`config.mk`:
```
export PLATFORM = ihp-sg13g2
export DESIGN_NAME = fp_norm_ctrl
export DESIGN_NICKNAME = d
export VERILOG_FILES = /design/src/rtl/fp_norm_ctrl.sv
export SDC_FILE = /design/constraint.sdc
export NUM_CORES = 1
export LEC_CHECK = 0
export BUFFER_PORTS_ARGS = -buffer_cell sg13g2_buf_4
export CAP_MARGIN = 20
export CELL_PAD_IN_SITES_DETAIL_PLACEMENT = 0
export CELL_PAD_IN_SITES_GLOBAL_PLACEMENT = 1
export CORE_ASPECT_RATIO = 0.6
export CORE_UTILIZATION = 51
export DETAILED_ROUTE_END_ITERATION = 10
export GPL_ROUTABILITY_DRIVEN = 0
export HOLD_SLACK_MARGIN = 0.15
export PLACE_DENSITY = 0.91
export SLEW_MARGIN = 20
export SYNTH_ARGS = -nofsm -noshare
export SYNTH_HDL_FRONTEND = slang
export SYNTH_SLANG_ARGS = --single-unit
```
`constraint.sdc`:
```
create_clock -name clk -period 3.81 [get_ports clk]
set_input_delay 0.1905 -clock clk [delete_from_list [all_inputs] [get_ports clk]]
set_output_delay 0.1905 -clock clk [all_outputs]
set_load 0.03 [all_outputs]
```
`src/rtl/fp_norm_ctrl.sv`:
```
// rtl/fp_norm_ctrl.sv - multi-cycle post-add mantissa normalization sequencer
module fp_norm_ctrl #(
    parameter int MANT_BITS = 24,
    parameter int EXP_BITS  = 8,
    parameter int CHUNK     = 4
) (
    input  logic                 clk,
    input  logic                 rst,
    input  logic                 start,
    input  logic [MANT_BITS:0]   mant_in,
    input  logic [EXP_BITS-1:0]  exp_in,
    output logic                 busy,
    output logic                 done,
    output logic [MANT_BITS-1:0] mant_out,
    output logic [EXP_BITS-1:0]  exp_out,
    output logic                 zero_flag,
    output logic                 underflow_flag,
    output logic                 overflow_flag
);

    localparam int AMT_W = $clog2(CHUNK) + 1;
    localparam logic [EXP_BITS-1:0] EXP_MAX   = '1;
    localparam logic [EXP_BITS-1:0] CHUNK_EXP = EXP_BITS'(CHUNK);

    typedef enum logic [1:0] {
        IDLE   = 2'd0,
        RSHIFT = 2'd1,
        SCAN   = 2'd2,
        DONE   = 2'd3
    } state_t;

    state_t               state, state_nxt;
    logic [MANT_BITS:0]   mant_reg, mant_reg_nxt;
    logic [EXP_BITS-1:0]  exp_reg, exp_reg_nxt;
    logic [MANT_BITS-1:0] mant_out_nxt;
    logic [EXP_BITS-1:0]  exp_out_nxt;
    logic                 zero_nxt, underflow_nxt, overflow_nxt;

    // Datapath helpers shared by the scan and carry paths
    logic [CHUNK-1:0]     grp;
    logic [AMT_W-1:0]     amt;
    logic [EXP_BITS-1:0]  amt_ext;
    logic [EXP_BITS:0]    exp_inc;
    logic [EXP_BITS-1:0]  clamp_sh;
    logic [MANT_BITS-1:0] mant_low;

    assign grp      = mant_reg[MANT_BITS-1 -: CHUNK];
    assign amt_ext  = EXP_BITS'(amt);
    assign exp_inc  = {1'b0, exp_reg} + {{EXP_BITS{1'b0}}, 1'b1};
    assign clamp_sh = (exp_reg == '0) ? '0 : exp_reg - 1'b1;
    assign mant_low = mant_reg[MANT_BITS-1:0];

    assign busy = (state != IDLE);
    assign done = (state == DONE);

    // Narrow leading-zero count of the current top group; CHUNK when all zero
    always_comb begin
        amt = AMT_W'(CHUNK);
        for (int i = 0; i < CHUNK; i++) begin
            if (grp[i]) begin
                amt = AMT_W'(CHUNK - 1 - i);
            end
        end
    end

    // Next-state and next-value decode for the sequencer
    always_comb begin
        state_nxt     = state;
        mant_reg_nxt  = mant_reg;
        exp_reg_nxt   = exp_reg;
        mant_out_nxt  = mant_out;
        exp_out_nxt   = exp_out;
        zero_nxt      = zero_flag;
        underflow_nxt = underflow_flag;
        overflow_nxt  = overflow_flag;
        case (state)
            IDLE: begin
                if (start) begin
                    mant_reg_nxt  = mant_in;
                    exp_reg_nxt   = exp_in;
                    zero_nxt      = 1'b0;
                    underflow_nxt = 1'b0;
                    overflow_nxt  = 1'b0;
                    if (mant_in[MANT_BITS]) begin
                        state_nxt = RSHIFT;
                    end else if (mant_in == '0) begin
                        state_nxt    = DONE;
                        mant_out_nxt = '0;
                        exp_out_nxt  = '0;
                        zero_nxt     = 1'b1;
                    end else begin
                        state_nxt = SCAN;
                    end
                end
            end
            RSHIFT: begin
                state_nxt = DONE;
                // Saturate instead of letting the incremented exponent wrap
                if (exp_inc >= {1'b0, EXP_MAX}) begin
                    overflow_nxt = 1'b1;
                    mant_out_nxt = '0;
                    exp_out_nxt  = EXP_MAX;
                end else begin
                    mant_out_nxt = mant_reg[MANT_BITS:1];
                    exp_out_nxt  = exp_inc[EXP_BITS-1:0];
                end
            end
            SCAN: begin
                if (amt_ext < exp_reg) begin
                    if (grp != '0) begin
                        state_nxt    = DONE;
                        mant_reg_nxt = {1'b0, mant_low << amt};
                        exp_reg_nxt  = exp_reg - amt_ext;
                        mant_out_nxt = mant_low << amt;
                        exp_out_nxt  = exp_reg - amt_ext;
                    end else begin
                        mant_reg_nxt = {1'b0, mant_low << CHUNK};
                        exp_reg_nxt  = exp_reg - CHUNK_EXP;
                    end
                end else begin
                    // Exponent would drop to zero or below: emit a denormal
                    state_nxt     = DONE;
                    mant_reg_nxt  = {1'b0, mant_low << clamp_sh};
                    exp_reg_nxt   = '0;
                    mant_out_nxt  = mant_low << clamp_sh;
                    exp_out_nxt   = '0;
                    underflow_nxt = 1'b1;
                end
            end
            DONE: begin
                state_nxt = IDLE;
            end
            default: begin
                state_nxt = IDLE;
            end
        endcase
    end

    // State register
    always_ff @(posedge clk) begin
        if (rst) begin
            state <= IDLE;
        end else begin
            state <= state_nxt;
        end
    end

    // Working registers and registered result/flags
    always_ff @(posedge clk) begin
        if (rst) begin
            mant_reg       <= '0;
            exp_reg        <= '0;
            mant_out       <= '0;
            exp_out        <= '0;
            zero_flag      <= 1'b0;
            underflow_flag <= 1'b0;
            overflow_flag  <= 1'b0;
        end else begin
            mant_reg       <= mant_reg_nxt;
            exp_reg        <= exp_reg_nxt;
            mant_out       <= mant_out_nxt;
            exp_out        <= exp_out_nxt;
            zero_flag      <= zero_nxt;
            underflow_flag <= underflow_nxt;
            overflow_flag  <= overflow_nxt;
        end
    end

endmodule

```
Word level (Yosys, flattened, before mapping)
Cells that the tools add are included.
{"block": "totals", "register_bits": 70, "out_inout_bits": 37, "wordCells": 79}
{"block": "op_classes", "n_addsub": 4, "magnitude_cmp": 2, "n_eq_ne": 9, "n_shift": 2, "muxes": 40, "reduce_logical": 14}
{"op": "2-to-1 mux 24 bit", "count": 7}
{"op": "2-to-1 mux 8 bit", "count": 10}
{"op": "one-hot mux 24 bit (3 select lines)", "count": 1}
{"op": "2-to-1 mux 25 bit", "count": 2}
{"op": "one-hot mux 25 bit (2 select lines)", "count": 1}
{"op": "logical NOT 25 bit", "count": 1}
{"op": "one-hot mux 8 bit (3 select lines)", "count": 1}
{"op": "<< shifter 24 x 3 -> 24 bit", "count": 1}
{"op": "<< shifter 24 x 8 -> 24 bit", "count": 1}
{"op": "one-hot mux 8 bit (2 select lines)", "count": 1}
{"op": "2-to-1 mux 3 bit", "count": 4}
{"op": "!= test 2 bit (second input constant)", "count": 5}
{"op": "adder 8 x 1 -> 9 bit (second input constant)", "count": 1}
{"op": "greater-or-equal comparator 9 x 8 -> 1 bit (second input constant)", "count": 1}
{"op": "logical NOT 8 bit", "count": 1}
{"op": "< comparator 3 x 8 -> 1 bit", "count": 1}
{"op": "2-to-1 mux 2 bit", "count": 4}
{"op": "one-hot mux 2 bit (4 select lines)", "count": 1}
{"op": "subtractor 8 x 1 -> 8 bit (second input constant)", "count": 1}
{"op": "subtractor 8 x 3 -> 8 bit", "count": 1}
{"op": "subtractor 8 x 3 -> 8 bit (second input constant)", "count": 1}
{"op": "2-to-1 mux 1 bit", "count": 6}
{"op": "AND reduction 2 bit", "count": 3}
{"op": "AND reduction 3 bit", "count": 2}
{"op": "other kinds (9)", "count": 13}

Logic depth before layout (Yosys ltp)
Gate-level depths: netlist of the first run.
{"block": "logic_depth", "ltp_word": 8, "mapped_depth": 13, "depth_no_buf": 8}

Worst setup path before layout of the first run
No wires, ideal clock.
{"block": "synth_path", "kind": "register to register", "from": "register mant_reg[21]", "to": "register exp_out[3]", "setup_time_ns": 0.119, "arrival_time_ns": 1.543, "setup_slack_ns": 2.148, "path_stages_with_launch": 14, "path_buffers": 5, "cell_sequence": "dfrbpq_1 -> buf_2 -> or4_1 -> buf_4 -> xnor2_1 -> nor4_2 -> a21oi_1 -> buf_4 -> a221oi_1 -> buf_2 -> and2_1 -> buf_2 -> nand3_1 -> nor2b_1"}
{"block": "synth_between", "elab_chain_len": 7, "elab_cells_between_ends": 11, "classes_between": "add/sub (1); order compare (1); eq/ne (1); mux (6); reduce/logical (2)"}
{"element": "from (decl)", "line": "33", "rtl": "logic [MANT_BITS:0] mant_reg, mant_reg_nxt;"}
{"element": "from (signal assigned)", "line": "159", "rtl": "mant_reg <= mant_reg_nxt;"}
{"element": "2-to-1 mux 3 bit (3 in series)", "line": "60", "rtl": "if (grp[i]) begin"}
{"element": "subtractor 8 x 3 -> 8 bit", "line": "115", "rtl": "exp_out_nxt = exp_reg - amt_ext;"}
{"element": "2-to-1 mux 8 bit", "line": "110", "rtl": "if (grp != '0) begin"}
{"element": "2-to-1 mux 8 bit", "line": "109", "rtl": "if (amt_ext < exp_reg) begin"}
{"element": "one-hot mux 8 bit (3 select lines)", "line": "76", "rtl": "case (state)"}
{"element": "to (signal assigned)", "line": "162", "rtl": "exp_out <= exp_out_nxt;"}
{"element": "to (decl)", "line": "15", "rtl": "output logic [EXP_BITS-1:0] exp_out,"}
Parallel ways exist; a longest one is shown, timed or not. The select of a mux whose other input is x is not followed.
A chain may end at the register's enable or synchronous reset.

Worst setup path in the final report of the first run
Same ends and word-level chain as after synthesis.

==> impl_metrics.tcl, run 1 <==
set metrics [dict create \
    status "finished, violations left" \
    violations "max-fanout violations" \
    gr-usage-metal3_pct 22.72 \
    rows 29 \
    synth_top_cell_by_area "dfrbpq_1" \
    cts.sinks 70 \
    swShare_pct 37.77 \
    coreArea_sq_um 20680 \
    reg2reg_to "exp_out[3]" \
    worstPathRequired_ns 3.99 \
    fmax_ghz 0.3731 \
    cts_tree "built" \
    synth_cells 781 \
    crit_fanout 8 \
    die_w_microns 223.9 \
    maxSlewViolCount 0 \
    syn_to_final_growth_pct 23.63 \
    rsz0062_at_grt "no" \
    relSlewSlack_pct 73.71 \
    dp_hpwl_microns 24400 \
    power_mw 4.381 \
    antenna_found_initial 0 \
    p_seq_share_pct 29.9 \
    viasPerCell 6.836 \
    syn_area_per_cell_sq_um 13.99 \
    drtIter0Drc 494 \
    holdWs_ns 0.1710 \
    cts_root_buffer "buf_8" \
    ys_seq_area_share_pct 31.39 \
    grt_pass1_wl_microns 46450 \
    yosys.cell_count.top_type "a21oi_1" \
    cts_buffers 17 \
    vias 6610 \
    endpoint_kind "register" \
    hold_end "mant_reg[14]" \
    taps 0 \
    drive_gt1_share_pct 9.721 \
    grt_util_all_layers_pct 12.19 \
    use_metal2_pct 26.19 \
    stdcell_count 967 \
    fin_nets 995 \
    synth_top_cells_by_count "125 x a21oi_1, 88 x o21ai_1, 70 x dfrbpq_1" \
    drt-wirelength-per-cell_microns 31.51 \
    drv_fanout 1 \
    combPwrFrac_pct 49.2 \
    intPower_mw 2.726 \
    hold_depth 3 \
    yosys_warnings 1 \
    crit_type "register to register" \
    route.detailed.drc 0 \
    synth_flop_cell "dfrbpq_1" \
    arrival_ns 2.86 \
    antenna-diode-count 0 \
    largest_reg_flops 25 \
    fin_setup_tns_ns 0 \
    fin_crit_sh_pct 70.34 \
    placed_cells 913 \
    p_clk_share_pct 20.9 \
    ant_nets 0 \
    grt_max_degree 17 \
    startpoint_type "register" \
    start_util_pct 52.83 \
    worstHoldStart "mant_in[14]" \
    grt_use_metal4_pct 0.1497 \
    clock_path_buffers 2 \
    synth_cell_type_count 32 \
    htree_levels 4 \
    netlist_area_sq_um 10920 \
    final.min_clock_period_ns 2.680 \
    die_area_sq_um 33230 \
    postLayoutCellArea_sq_um 13510 \
    firstDrtPassIters 5 \
    hold_viol 0 \
    max_cap_viol_count 0 \
    overflow 0 \
    reg2reg_slack_ns 1.13 \
    fin_worst_skew_ns 0.003964 \
    leakage_nw 538.5 \
    die_height_microns 148.4 \
    grt-busiest-layer "Metal2" \
    synth_seq_cells 70 \
    place.port_buffers 72 \
    clock_latency_ns 0.30 \
    hold_path_class "input pin to register" \
    path_clk_slew_ns 0.03 \
    synth_area_leaders "dfrbpq_1 31%, a21oi_1 10%, o21ai_1 7.3%, mux2_1 6.6%, mux4_1 5.9%" \
    ff2ff_path_depth 10 \
    synth_top_area_share_pct 31.39 \
    worstMarginPinSlew_ns 0.6591 \
    p_sw_mw 1.655 \
    grt_pass1_vias 6643 \
    io_pins 73 \
    wl_microns 30470 \
    post_dp_cell_area_sq_um 12260 \
    p_per_area_nw_per_um2 324.4 \
    reg2reg_from "mant_reg[21]" \
    peakVddDrop_mv 8.840 \
    setup_viol 0 \
    cts.repair.resized 0 \
]
## cells by family (layout without fill, tap and decap cells)
| family | Yosys count | after routing | share of synthesized area (%) |
|---|---|---|---|
| mux | 57 | 57 | 12.57 |
| xor+xnor | 5 | 5 | 0.6644 |
| buf+inv | 133 | 250 | 9.750 |
| other cells | 1 | 70 | 0.06644 |
| flops | 70 | 70 | 31.39 |
| compound gates | 299 | 299 | 27.90 |
| simple gates | 216 | 216 | 17.66 |
## through the flow
stage | setup slack [ns] | utilization [%]
global route | 0.9241 | 65.32
finish | 1.130 | 65.32
detailed placement | 1.191 | 59.30
global placement | 1.326 | 59.30
floorplan | 2.148 | -
CTS | 1.164 | 65.32
## area by class of cell
cell class	count	area (sq um)
Clock buffer	17	749.3
Clock inverter	10	54.43
Fill cell	1039	7172
Inverter	24	130.6
Multi-Input combinational cell	577	6423
Sequential cell	70	3429
Tie cell	70	508.0
Timing Repair Buffer	199	2212
## layout by cell type, fill, tap and decap left out, types with 12 or more instances in the layout
cell type	count
a221oi_1	41
a21o_1	15
dfrbpq_1	70
and2_1	14
tiehi	70
nor2_1	51
a22oi_1	29
buf_16	16
nor3_1	14
nand2b_1	12
nor2b_1	13
buf_1	100
buf_4	72
inv_1	34
dlygate4sd3_1	27
or2_1	13
o21ai_1	88
a21oi_1	125
mux4_1	17
nand3_1	23
mux2_1	40
nand2_1	43
## how the worst max path moves through the flow
stage / from / end / slack (ns) / depth (start not counted)
2_1_floorplan: mant_reg[21] / exp_out[3] / 2.15 / 13
3_3_place_gp: mant_reg[22] / mant_reg[5] / 1.33 / 10
3_5_place_dp: mant_reg[21] / exp_out[2] / 1.19 / 10
4_1_cts: mant_reg[21] / exp_out[3] / 1.16 / 10
5_1_grt: mant_reg[21] / mant_out[19] / 0.92 / 10
6_report: mant_reg[21] / exp_out[3] / 1.13 / 10
## power groups by stage
stage | sequential (mW) | clock (mW) | combinational (mW)
after floorplan | 1.34 | 0 | 1.52
after global placement | 1.32 | 0 | 2.01
after detailed placement | 1.32 | 0 | 2.06
after CTS | 1.31 | 0.924 | 2.09
after global routing | 1.33 | 0.959 | 2.30
final | 1.31 | 0.914 | 2.16
## what timing repair did
| action | in CTS | in global routing |
|---|---|---|
| hold buffers | 27 | 0 |
| hold endpoints to repair | 25 | 0 |
| setup buffers | 0 | 0 |
## per-layer routing
metal	vias up	routed length (microns)
Metal5	-	144
Metal4	19	1799
Metal3	351	15950
Metal2	3037	12580
Metal1	3203	-
## critical path: stages (launching register included)
cell,delay (ns)
dfrbpq_1,0.23
buf_1,0.16
or4_1,0.34
xnor2_1,0.14
nor4_2,0.21
a21oi_1,0.25
a221oi_1,0.60
buf_1,0.29
and2_1,0.18
nand3_1,0.08
nor2b_1,0.08
Power figures use the tool's default switching activity.
==> inputs of run 2 (changes only) <==
ABC_AREA = 1   (was default)
CORE_UTILIZATION = 46   (was 51)
PLACE_DENSITY = 0.86   (was 0.91)
clock period = 2.55 ns   (was 3.81 ns; I/O delays follow)
==> run 2 against run 1 <==
  * Critical path depth rose by 6
  * Clock power rose by 51%
  * The run still ends with max-fanout violations unresolved
  * Hold slack got worse by 0.0070 ns
  * Routed wire length fell by 1.4%
  * First-iteration DRC count fell by 16%
  * Worst setup slack got worse by 0.84 ns
  * Via count rose by 3.6%
  * Final cell count rose by 16%
==> impl_metrics.tcl, run 2 <==
set metrics [dict create \
    worstMarginPinSlew_ns 0.3298 \
    rsz0062_at_grt "no" \
    viasPerCell 6.084 \
    grt_util_all_layers_pct 11.21 \
    drv_fanout 1 \
    synth_top_area_share_pct 31.58 \
    final.min_clock_period_ns 2.258 \
    rows 31 \
    dp_slack_ns 0.3685 \
    wl_microns 30050 \
    grt_pass1_wl_microns 46630 \
    fin_nets 1154 \
    status "finished, violations left" \
    startpoint "mant_reg[23]" \
    drive_gt1_share_pct 11.55 \
    htree_levels 4 \
    p_sw_mw 2.337 \
    relSlewSlack_pct 86.85 \
    die_height_microns 154.0 \
    crit_fanout 8 \
    post_dp_cell_area_sq_um 12230 \
    ant_nets 0 \
    swShare_pct 39.34 \
    overflow 0 \
    cts.sinks 70 \
    leakage_nw 674.2 \
    mostFrequentLayoutCells "163 x nand2_1, 137 x o21ai_1, 121 x nor2_1" \
    netlist_area_sq_um 10860 \
    synth_top_cell_by_area "dfrbpq_1" \
    fin_crit_sh_pct 88.55 \
    maxSlewViolCount 0 \
    taps 0 \
    fin_worst_skew_ns 0.01131 \
    hold_viol 0 \
    grt_max_degree 17 \
    drtIter0Drc 417 \
    violations "max-fanout violations" \
    power_mw 5.941 \
    route.detailed.drc 0 \
    drt-wirelength-per-cell_microns 26.69 \
    hold_path_class "input pin to register" \
    synth_cell_type_count 31 \
    final_util_pct 57.94 \
    worstHoldStart "mant_in[21]" \
    setup_viol 0 \
    reg2reg_from "mant_reg[23]" \
    fin_ws_ns 0.2920 \
    postLayoutCellArea_sq_um 13430 \
    final_common_cell "nand2_1" \
    place.port_buffers 72 \
    ys_seq_area_share_pct 31.58 \
    arrival_ns 2.43 \
    path_clk_slew_ns 0.03 \
    antenna_found_initial 0 \
    syn_area_per_cell_sq_um 11.86 \
    synth_seq_cells 70 \
    yosys.cell_count.top_type "nand2_1" \
    stdcell_count 1126 \
    crit_type "register to register" \
    start_util_pct 46.86 \
    cts.repair.resized 0 \
    p_per_area_nw_per_um2 442.5 \
    p_seq_share_pct 32.0 \
    intPower_mw 3.603 \
    cts_buffers 17 \
    fillCellCount 1371 \
    yosys_warnings 1 \
    peakVddDrop_mv 21.62 \
    synth_cells 916 \
    grt_pass1_vias 7103 \
    antenna-diode-count 0 \
    worstPathRequired_ns 2.72 \
    syn_to_final_growth_pct 23.64 \
    endpoint_kind "register" \
    synth_flop_cell "dfrbpq_1" \
    vias 6851 \
    die_area_sq_um 35940 \
    coreArea_sq_um 23170 \
    firstDrtPassIters 4 \
    synth_area_leaders "dfrbpq_1 32%, o21ai_1 11%, nand2_1 11%, nor2_1 8.1%, a21oi_1 7.4%" \
    synth_top_cells_by_count "163 x nand2_1, 137 x o21ai_1, 121 x nor2_1" \
    placed_cells 1075 \
    largest_reg_flops 25 \
    holdWs_ns 0.1640 \
    combPwrFrac_pct 44.8 \
    post-cts-setup-buffers 0 \
    io_pins 73 \
    fin_setup_tns_ns 0 \
    dp_hpwl_microns 24540 \
    die_w_microns 233.4 \
    max_cap_viol_count 0 \
    clock_path_buffers 2 \
    startpoint_type "register" \
    fmax_ghz 0.4429 \
    cts_root_buffer "buf_8" \
    p_clk_share_pct 23.2 \
    cts_tree "built" \
    clock_latency_ns 0.30 \
]
-- run 2: cell types whose count changed after synthesis, moves of 36 or more --
| cell | before | now |
|---|---|---|
| nor2_1 | 51 | 121 |
| nand2_1 | 43 | 163 |
| mux2_1 | 40 | 4 |
| nand3_1 | 23 | 84 |
| a21oi_1 | 125 | 88 |
| o21ai_1 | 88 | 137 |
-- run 2: final timing paths --
check,to,slack (ns),cells after the start
hold / removal,mant_reg[21],0.16,4
setup reg to reg,mant_out[7],0.29,16
setup / recovery,mant_out[7],0.29,16
hold reg to reg,overflow_flag,0.31,2
-- run 2: critical path: stages (launching register included) --
cell and delay [ns]:
dfrbpq_1 0.24, inv_2 0.08, nand2_1 0.08, and2_1 0.17
buf_1 0.20, buf_1 0.19, buf_1 0.19, nand2_1 0.08
o21ai_1 0.12, nand2b_1 0.13, o21ai_1 0.08, nand3_1 0.07
nand2_1 0.06, nand2_1 0.04, o21ai_1 0.14, nor2_1 0.21
nor2_1 0.06
-- run 2: layer usage --
| metal | routed length, microns | GRT usage (%) |
|---|---|---|
| Metal2 | 12670 | 22.90 |
| Metal5 | 91 | 0 |
| Metal3 | 16200 | 21.80 |
| Metal4 | 1084 | 0.1109 |
-- run 2: repair_timing --
| item | 4_1_cts | 5_1_grt |
|---|---|---|
| setup endpoints to repair | 0 | 0 |
| hold buffers | 24 | 0 |
| endpoints found under the hold margin | 30 | 0 |
-- run 2: cells by family (layout without fill, tap and decap cells) --
group / Yosys count / after routing / share of synthesized area [%]
multiplexers: 4 / 4 / 0.6684
AND/OR/NAND/NOR: 465 / 465 / 35.14
XOR/XNOR: 7 / 7 / 0.9357
flip-flops: 70 / 70 / 31.58
buffers and inverters: 126 / 267 / 10.68
other: 1 / 70 / 0.06684
AO/OA/AOI/OAI: 243 / 243 / 20.93
-- run 2: cell type report --
| class | count | area (sq um) | share of cell area (%) |
|---|---|---|---|
| Clock buffer | 17 | 749.3 | 5.581 |
| Multi-Input combinational cell | 719 | 6263 | 46.65 |
| Clock inverter | 10 | 54.43 | 0.4054 |
| Tie cell | 70 | 508.0 | 3.784 |
| Timing Repair Buffer | 180 | 2056 | 15.31 |
| Sequential cell | 70 | 3429 | 25.54 |
| Inverter | 60 | 366.5 | 2.730 |
-- run 2: power by group through the flow --
stage	Sequential, mW	Combinational (mW)	Clock, mW
after floorplan	1.92	1.84	0
after global placement	1.91	2.57	0
after detailed placement	1.92	2.56	0
after CTS	1.90	2.60	1.39
after global routing	1.93	2.94	1.44
final	1.90	2.66	1.38
==> inputs of run 3 (changes only) <==
CORE_ASPECT_RATIO = 0.75   (was 0.6)
==> run 3 against run 2 <==
  * The run still ends with max-fanout violations unresolved
  * Clock skew is 0.0066 ns lower
  * Register-to-register slack hardly changed
  * Highest routed layer unchanged
  * Critical path type unchanged
  * Sequential share of layout area is 0.082 points lower
  * Clock power hardly changed
  * Sequential power hardly changed
  * Largest power group unchanged
  * Cell area is 0.32% higher
  * Worst setup slack better by 0.0063 ns
  * Flip-flop and latch count stayed put
  * Routed wire length is 1.9% lower
  * Critical path depth stayed put
  * Global-route usage is 0.11 points lower
==> impl_metrics.tcl, run 3 (synthesis gave the netlist of run 2 again) <==
set metrics [dict create \
    hold_path_class "input pin to register" \
    final_util_pct 59.17 \
    route.detailed.drc 0 \
    fin_worst_skew_ns 0.004686 \
    die_area_sq_um 35700 \
    stdcell_count 1129 \
    grt_pass1_vias 6787 \
    drv_fanout 1 \
    setup_viol 0 \
    crit_fanout 8 \
    ant_nets 0 \
    grt_util_all_layers_pct 11.10 \
    violations "max-fanout violations" \
    max_cap_viol_count 0 \
    mostFrequentLayoutCells "163 x nand2_1, 137 x o21ai_1, 121 x nor2_1" \
    worstPathRequired_ns 2.72 \
    die_height_microns 168.1 \
    startpoint_type "register" \
    rows 34 \
    place.port_buffers 72 \
    crit_type "register to register" \
    fmax_ghz 0.4441 \
    overflow 0 \
    cts.repair.resized 0 \
    start_util_pct 47.70 \
    vias 6662 \
    wl_microns 29470 \
    rsz0062_at_grt "no" \
    largest_reg_flops 25 \
    grt_max_degree 17 \
    cts_hold_buf 27 \
    crit_chain "nor2_2, o21ai_1, xnor2_1, nor2_2, a21oi_2, nand2_2, nand2_2, nand2_2, a21oi_2, nor2_2, nand2_2, nand2_2, buf_1, a21oi_1, nor2b_1, nor2_1" \
    post-cts-setup-buffers 0 \
    final.min_clock_period_ns 2.252 \
    arrival_ns 2.42 \
    cts_root_buffer "buf_8" \
    drive_gt1_share_pct 11.51 \
    status "finished, violations left" \
    cts_buffers 17 \
    p_per_area_nw_per_um2 438.1 \
    dp_hpwl_microns 23670 \
    holdWs_ns 0.1605 \
    leakage_nw 646.7 \
    fin_setup_tns_ns 0 \
    worstMarginPinSlew_ns 0.4031 \
    clock_latency_ns 0.29 \
    cts_tree "built" \
    hold_viol 0 \
    viasPerCell 5.901 \
    max_stage_delay_ns 0.26 \
    fin_crit_sh_pct 88.30 \
    drt-wirelength-per-cell_microns 26.11 \
    firstDrtPassIters 4 \
    relSlewSlack_pct 83.92 \
    cts.sinks 70 \
    peakVddDrop_mv 22.97 \
    drtIter0Drc 389 \
    antenna_found_initial 0 \
    coreArea_sq_um 22760 \
    io_pins 73 \
    clock_path_buffers 2 \
    maxSlewViolCount 0 \
    crit_slowest_cell "buf_1" \
    fin_nets 1157 \
    taps 0 \
    endpoint_kind "register" \
    placed_cells 1075 \
    syn_to_final_growth_pct 24.04 \
    antenna-diode-count 0 \
    grt_pass1_wl_microns 45300 \
    die_w_microns 212.4 \
    final_common_cell "nand2_1" \
    path_clk_slew_ns 0.03 \
    htree_levels 4 \
    path_common_cell "nand2_2" \
]
==> run 3: critical path: cells and delay by family, from the launching register on <==
family | cells | cell delay (ns)
xor gates and xnor gates | 1 | 0.16
and+or+nand+nor | 10 | 0.99
DFF | 1 | 0.23
buffers and inverters | 1 | 0.26
AOI/OAI and AO/OA | 4 | 0.47
==> run 3: final timing paths <==
path         cells after the start             end  slack (ns)      startpoint
max reg2reg                     16     mant_out[5]        0.30    mant_reg[22]
min                              4    mant_reg[22]        0.16     mant_in[22]
min reg2reg                      2  underflow_flag        0.31  underflow_flag
max                             16     mant_out[5]        0.30    mant_reg[22]
==> run 3: where the power goes <==
part           internal, mW  switching (mW)  total [mW]
logic                 0.897            1.74        2.63
registers              1.76           0.137        1.89
clock network         0.949           0.424        1.37
total                  3.60            2.30        5.90
==> run 3: cell type report <==
| cell class | count | area (sq um) |
|---|---|---|
| clock inverter | 10 | 54.43 |
| multi-input combinational | 719 | 6263 |
| tie | 70 | 508.0 |
| fill | 1357 | 9293 |
| clock buffer | 17 | 749.3 |
| timing repair buffer | 183 | 2099 |
| sequential | 70 | 3429 |
| inverter | 60 | 366.5 |
==> run 3: per-stage QoR <==
step           setup slack [ns]  cell area [sq um]  power [mW]
2_1_floorplan            0.9471              11360       3.757
6_report                 0.2983              13470       5.901
3_5_place_dp             0.3444              12230       4.451
3_3_place_gp             0.4047              12230       4.451
5_1_grt                 0.06515              13470       6.268
4_1_cts                  0.3497              13470       5.870
==> run 3: metal layers <==
layer	share of wire [%]	GRT usage, %	up-vias	wire length (microns)
Metal3	50	20.22	152	14790
Metal1	-	-	3462	-
Metal5	0.037	0	-	11
Metal2	46	24.46	3046	13590
Metal4	3.7	0.03712	2	1082
